### src/rtl/verinject_event_logger.sv
// Multi-channel injector-state monitor: decodes reset-marker and bit-injection events,
// timestamps them, and queues them in a first-word-fall-through FIFO with drop/event counters.
module verinject_event_logger #(
  parameter int CHANNELS       = 4,
  parameter int STATE_WIDTH    = 32,
  parameter int CYCLE_WIDTH    = 48,
  parameter int DEPTH          = 16,
  parameter int COUNT_WIDTH    = 16,
  parameter int ENABLE_DISPLAY = 0,
  localparam int CW            = (CHANNELS > 1) ? $clog2(CHANNELS) : 1
) (
  input  logic                            clock,
  input  logic                            reset,
  input  logic [CYCLE_WIDTH-1:0]          cycle_number,
  input  logic [CHANNELS*STATE_WIDTH-1:0] verinject__injector_state,
  input  logic                            out_ready,
  output logic                            out_valid,
  output logic [CW-1:0]                   out_channel,
  output logic [CYCLE_WIDTH-1:0]          out_cycle,
  output logic [STATE_WIDTH-1:0]          out_bit,
  output logic                            out_is_reset,
  output logic [COUNT_WIDTH-1:0]          event_count,
  output logic [COUNT_WIDTH-1:0]          drop_count
);

  localparam int AW = $clog2(DEPTH);
  localparam logic [STATE_WIDTH-1:0] IDLE     = '1;
  localparam logic [STATE_WIDTH-1:0] RST_MARK = ~STATE_WIDTH'(1);

  logic [STATE_WIDTH-1:0] w_state [CHANNELS];
  logic [CHANNELS-1:0]    w_evt, w_mark, w_drained, w_drop;
  logic [COUNT_WIDTH:0]   w_drops, w_drop_sum;
  logic                   w_any, w_wr, w_rd;
  logic [CW-1:0]          w_sel;
  logic [AW:0]            w_count_next;

  logic [CHANNELS-1:0]    r_pend_valid, r_pend_reset;
  logic [STATE_WIDTH-1:0] r_pend_bit   [CHANNELS];
  logic [CYCLE_WIDTH-1:0] r_pend_cycle [CHANNELS];

  logic [CW-1:0]          r_mem_ch    [DEPTH];
  logic [CYCLE_WIDTH-1:0] r_mem_cycle [DEPTH];
  logic [STATE_WIDTH-1:0] r_mem_bit   [DEPTH];
  logic [DEPTH-1:0]       r_mem_reset;
  logic [AW-1:0]          r_wptr, r_rptr;
  logic [AW:0]            r_count;
  logic                   r_full;

  // Decode, lowest-index drain arbitration and per-channel drop detection.
  always_comb begin
    w_any = 1'b0;
    w_sel = '0;
    for (int c = CHANNELS - 1; c >= 0; c--) begin
      w_state[c] = verinject__injector_state[c*STATE_WIDTH +: STATE_WIDTH];
      w_evt[c]   = (w_state[c] != IDLE);
      w_mark[c]  = (w_state[c] == RST_MARK);
      if (r_pend_valid[c]) begin
        w_any = 1'b1;
        w_sel = CW'(c);
      end
    end
  end

  assign w_wr = w_any && !r_full;
  assign w_rd = out_valid && out_ready;

  always_comb begin
    w_drops = '0;
    for (int c = 0; c < CHANNELS; c++) begin
      w_drained[c] = w_wr && (w_sel == CW'(c));
      w_drop[c]    = w_evt[c] && r_pend_valid[c] && !w_drained[c];
      w_drops      = w_drops + {{COUNT_WIDTH{1'b0}}, w_drop[c]};
    end
  end

  assign w_drop_sum   = {1'b0, drop_count} + w_drops;
  assign w_count_next = r_count + {{AW{1'b0}}, w_wr} - {{AW{1'b0}}, w_rd};

  // NOTE: every clocked process uses <= so all registers update from the same pre-edge values.
  always_ff @(posedge clock or posedge reset) begin
    if (reset) begin
      r_pend_valid <= '0;
      r_pend_reset <= '0;
      for (int c = 0; c < CHANNELS; c++) begin
        r_pend_bit[c]   <= '0;
        r_pend_cycle[c] <= '0;
      end
    end else begin
      for (int c = 0; c < CHANNELS; c++) begin
        if (w_evt[c] && (!r_pend_valid[c] || w_drained[c])) begin
          r_pend_valid[c] <= 1'b1;
          r_pend_reset[c] <= w_mark[c];
          r_pend_bit[c]   <= w_mark[c] ? '0 : w_state[c];
          r_pend_cycle[c] <= cycle_number;
        end else if (w_drained[c]) begin
          r_pend_valid[c] <= 1'b0;
        end
      end
    end
  end

  // NOTE: the storage array has no reset; its contents are only observed through r_count.
  always_ff @(posedge clock) begin
    if (w_wr) begin
      r_mem_ch[r_wptr]    <= w_sel;
      r_mem_cycle[r_wptr] <= r_pend_cycle[w_sel];
      r_mem_bit[r_wptr]   <= r_pend_bit[w_sel];
      r_mem_reset[r_wptr] <= r_pend_reset[w_sel];
    end
  end

  always_ff @(posedge clock or posedge reset) begin
    if (reset) begin
      r_wptr      <= '0;
      r_rptr      <= '0;
      r_count     <= '0;
      r_full      <= 1'b0;
      event_count <= '0;
      drop_count  <= '0;
    end else begin
      r_wptr  <= r_wptr + AW'(w_wr);
      r_rptr  <= r_rptr + AW'(w_rd);
      r_count <= w_count_next;
      r_full  <= (w_count_next == (AW+1)'(DEPTH));
      if (w_wr && (event_count != '1))
        event_count <= event_count + 1'b1;
      drop_count <= w_drop_sum[COUNT_WIDTH] ? '1 : w_drop_sum[COUNT_WIDTH-1:0];
    end
  end

  // Head fields read as zero while empty so reset and idle look identical downstream.
  assign out_valid    = (r_count != '0);
  assign out_channel  = out_valid ? r_mem_ch[r_rptr]    : '0;
  assign out_cycle    = out_valid ? r_mem_cycle[r_rptr] : '0;
  assign out_bit      = out_valid ? r_mem_bit[r_rptr]   : '0;
  assign out_is_reset = out_valid && r_mem_reset[r_rptr];

`ifndef SYNTHESIS
  if (ENABLE_DISPLAY != 0) begin : g_display
    always @(posedge clock) begin
      if (!reset && w_wr) begin
        if (r_pend_reset[w_sel])
          $display("verinject-reset ch %d", w_sel);
        else
          $display("verinject: ch %d at cycle %d injected into bit %d",
                   w_sel, r_pend_cycle[w_sel], r_pend_bit[w_sel]);
      end
    end
  end
`endif

endmodule

### config.mk
export PLATFORM = ihp-sg13g2
export DESIGN_NAME = verinject_event_logger
export DESIGN_NICKNAME = d
export VERILOG_FILES = /design/src/rtl/verinject_event_logger.sv
export SDC_FILE = /design/constraint.sdc
export NUM_CORES = 2
export LEC_CHECK = 0
export ABC_AREA = 1
export BUFFER_PORTS_ARGS = -buffer_cell sg13g2_buf_2
export CORE_MARGIN = 25
export CORE_UTILIZATION = 40
export DETAILED_ROUTE_END_ITERATION = 16
export GPL_TIMING_DRIVEN = 0
export PLACE_DENSITY_LB_ADDON = 0.12
export SYNTH_ARGS = -nofsm -noshare
export SYNTH_HDL_FRONTEND = slang
export SYNTH_SLANG_ARGS = --single-unit
### constraint.sdc
create_clock -name clock -period 11.57 [get_ports clock]
set_input_delay 2.314 -clock clock [delete_from_list [all_inputs] [get_ports clock]]
set_output_delay 2.314 -clock clock [all_outputs]
set_load 0.03 [all_outputs]
==> summary.md <==
| Metric | Value |
|---|---|
| Area of all placed cells without fillers | 175,900 µm² |
| Clock tree from TritonCTS | built |
| Type of the worst setup path | reg -> out |
| Total chip power | 26,150 µW |
| DRC marker count from the first detailed-route iteration | 7,176 |
| Final critical delay including setup and external delays | 6057 ps |
| Endpoint class of the critical path | primary output |
| Hold violation count in the final report | 0 |
| H-Tree Level Count | 5 |
| Share of the synthesized area in the top cell type | 57.11% |
| Core region area | 362,600 µm² |
| Post-DP HPWL | 425,800 µm |
| Post-CTS setup repair buffer count | 0 |
| Number of antenna violations at the first check in global routing | 16 |
| Number of cells produced by synthesis | 8,655 |
| YS warnings | 1 |
| Die outline height | 654.2 µm |
| Number of library cell types mapped by synthesis | 33 |
| Logic gate share of total power | 34.4% |
| Post-route DRC | 0 |
| Tightest Pin Transition | 812.5 ps |
| Vias in the first global route | 71,993 |
| Area of the die | 427,900 µm² |
| Cell Area, Placed | 163,500 µm² |
| Internal | 17,290 µW |
| Switching share of power | 33.82% |
| Maximum number of pins on one net before global-route repair | 17 |
| Wire length on Metal4 | 46,170 µm |
| Total congestion overflow | 0 |
| Wire length per cell after detailed routing | 47.79 µm |
| Max Fanout on Critical Path | 8 |
| Path type of the worst min-delay path | reg -> reg |
| Part of the total power dissipated in the clock network | 20.4% |
| Number of port buffers | 294 |
| Tap cell count | 0 |
| Setup Viol. Count Final | 0 |
| Static leakage | 12.57 µW |
| Critical path data arrival time | 3740 ps |
| Iteration count of the initial detailed-routing pass | 5 |
| Number of sinks driven by the clock tree | 1,702 |
| Number of filler instances in the final layout | 21,159 |
| Violated checks | max-fanout violations |
| Maximum VDD drop | 11.11 mV |
| Number of vias per cell after detailed routing | 6.615 |
| Max-cap violations | 0 |
| RSZ-0062 raised after global routing | false |
| Final WL | 538,600 µm |
| FF+latch count, synth | 1,702 |
| Number of max-fanout violations in the final report | 2 |
| Ranking of synthesized cells by area | dfrbpq_1, o21ai_1, mux2_1 |
| Req. time, crit path | 9260 ps |
| Run status | finished with violations |
| Number of resized instances in the post-cts repair step | 0 |
| Ratio of cells with drive above 1 in the final layout | 5.462% |
| Post-layout worst setup margin | 5513 ps |
| Initial cell density of the core | 40.26% |
| Post-synthesis to final-layout area growth | 20.47% |
| Pre-CTS setup slack | 6139 ps |
| Syn_area_per_cell | 16.87 µm² |
| Setup skew after layout | 17.82 ps |
| Netlist Area Pre-Place | 146,000 µm² |
| Total via count in the routed design | 74,539 |
| Total Metal3 wirelength after detailed routing | 247,200 µm |
| Clock transition at the registers of the reported paths | 30 ps |
| Startpoint kind of the worst setup timing path | flop |
| Number of hold-repair buffers added at the cts stage | 0 |
| Final weighted congestion of routability-driven global placement | 0.5520 |
| Power per cell area | 148.7 nW/µm² |
| Fin Setup TNS | 0 ps |
| Core Util, Final | 48.51% |
| Flip-flop and latch area | 83,380 µm² |
| Largest area contributor in the netlist | dfrbpq_1 |
| Source-to-sink clock delay at the later pin of the worst-skew pair | 470 ps |
| Area of the multi-input gates | 51,880 µm² |
| Global-route wire length before repair | 711,200 µm |
| Top achievable clock speed | 0.1651 GHz |
| Post-synthesis sequential area ratio | 57.11% |
| Buffers from clock root to sink, at most | 4 |
| Number of routed nets with antenna violations | 0 |
| Switching component of the power | 8843 µW |
| Worst slew margin | 67.60% |
| Period Utilization, post-route | 52.35% |
| I/O pin count | 295 |
| Register share of total power | 45.1% |
| Die span in x | 654.2 µm |
| Wire length the detailed router placed on Metal2 | 241,500 µm |
| Max Transition Viols Final | 0 |
| Row cnt | 159 |
| CTS buffer count | 262 |
| Root Driver | buf_16 |
| Combined global-route utilization of all metal layers | 15.74% |
| Number of nets in the finished design | 11,429 |
-- worst max-delay path, stage by stage (launching register included) --
cell	delay, ps
dfrbpq_1	160
buf_1	110
inv_1	50
buf_1	340
buf_1	350
buf_1	420
buf_1	400
buf_1	640
a221oi_1	550
buf_2	220
-- worst paths after layout --
path,startpoint,end,slack [ps],depth (start not counted)
max,r_rptr[1],out_cycle[28],5510,9
min,r_pend_bit[87],r_pend_bit[87],290,2
max reg2reg,r_full,r_mem_bit[15][29],7850,12
min reg2reg,r_pend_bit[87],r_pend_bit[87],290,2
max in group asynchronous,reset,r_pend_bit[28],7760,8
min in group asynchronous,reset,r_count[4],2630,3
-- Yosys cell counts --
master,n
a21oi_1,816
buf_4,3
a21oi_2,3
and4_1,2
nand3_1,537
nand2b_1,37
buf_2,2
a21o_1,1
mux2_1,666
or2_1,2
xor2_1,9
buf_1,805
nor3_2,3
nand2_1,1257
nor2_2,7
tiehi,1
buf_16,1
a221oi_1,18
o21ai_1,1554
or3_1,1
and2_1,12
nor2b_2,5
nor2_1,139
a22oi_1,25
nand2_2,22
dfrbpq_1,1702
nand4_1,72
nand2b_2,1
nor4_1,16
nor3_1,18
inv_1,880
nor2b_1,9
xnor2_1,29
-- state kept, by name (all words and copies together) (netlist names) --
name and cells:
r_mem_cycle 768, r_mem_bit 512, r_pend_cycle 192, r_pend_bit 128
r_mem_ch 32, drop_count 16, event_count 16, r_mem_reset 16
r_count 5, r_pend_reset 4, r_pend_valid 4, r_rptr 4
r_wptr 4, r_full 1
-- power groups by stage --
| stage | Combinational (µW) | Sequential, µW | Clock, µW |
|---|---|---|---|
| after floorplan | 4600 | 11700 | 0 |
| after global placement | 8020 | 11800 | 0 |
| after detailed placement | 8770 | 11800 | 0 |
| after CTS | 8830 | 11800 | 5300 |
| after global routing | 9630 | 11900 | 5510 |
| final | 9000 | 11800 | 5350 |
-- stage by stage --
step,instances,hold slack [ps]
2_1_floorplan,9982,265.7
6_report,11269,286.6
5_1_grt,11260,295.7
3_3_place_gp,10276,275.8
3_5_place_dp,10986,279.8
4_1_cts,11260,287.7
-- cells by family (layout without fill, tap and decap cells) --
logic type	Yosys count	in the layout	synth area share (%)
and+or+nand+nor	2140	2140	11.75
other	1	1337	0.004971
xor gates and xnor gates	38	38	0.3778
buffers and inverters	1691	2969	7.356
DFF	1702	1702	57.11
AOI/OAI and AO/OA	2417	2417	15.13
muxes	666	666	8.276
-- layer usage --
layer	share of wire (%)	up-vias	track usage, %
Metal3	46	3976	26.22
Metal2	45	36292	35.31
Metal5	0.69	-	0.2926
Metal4	8.6	153	2.068
Metal1	-	34118	-
-- layout by cell type (no fill, tap or decap), drive strengths merged --
master / n
o21ai: 1554
nor2b: 14
nor3: 21
nand2b: 38
tiehi: 1328
xnor2: 29
buf: 2088
inv: 881
nand2: 1279
a21oi: 819
a21o: 1
or2: 2
and2: 12
nor4: 16
a22oi: 25
mux2: 666
or3: 1
antennanp: 9
nand3: 537
and4: 2
xor2: 9
a221oi: 18
nor2: 146
dfrbpq: 1702
nand4: 72
-- layout make-up --
cell class | instances | area share (%)
diodes | 9 | 0.02785
plain buffers | 811 | 3.382
clock buffers | 273 | 7.040
clock inverters | 1 | 0.004126
inverters | 880 | 2.723
multi-input cells | 5261 | 29.49
flip-flops and latches | 1702 | 47.40
tie cells | 1328 | 5.479
repair buffers | 1004 | 4.446
(Power assumes the default switching activity.)
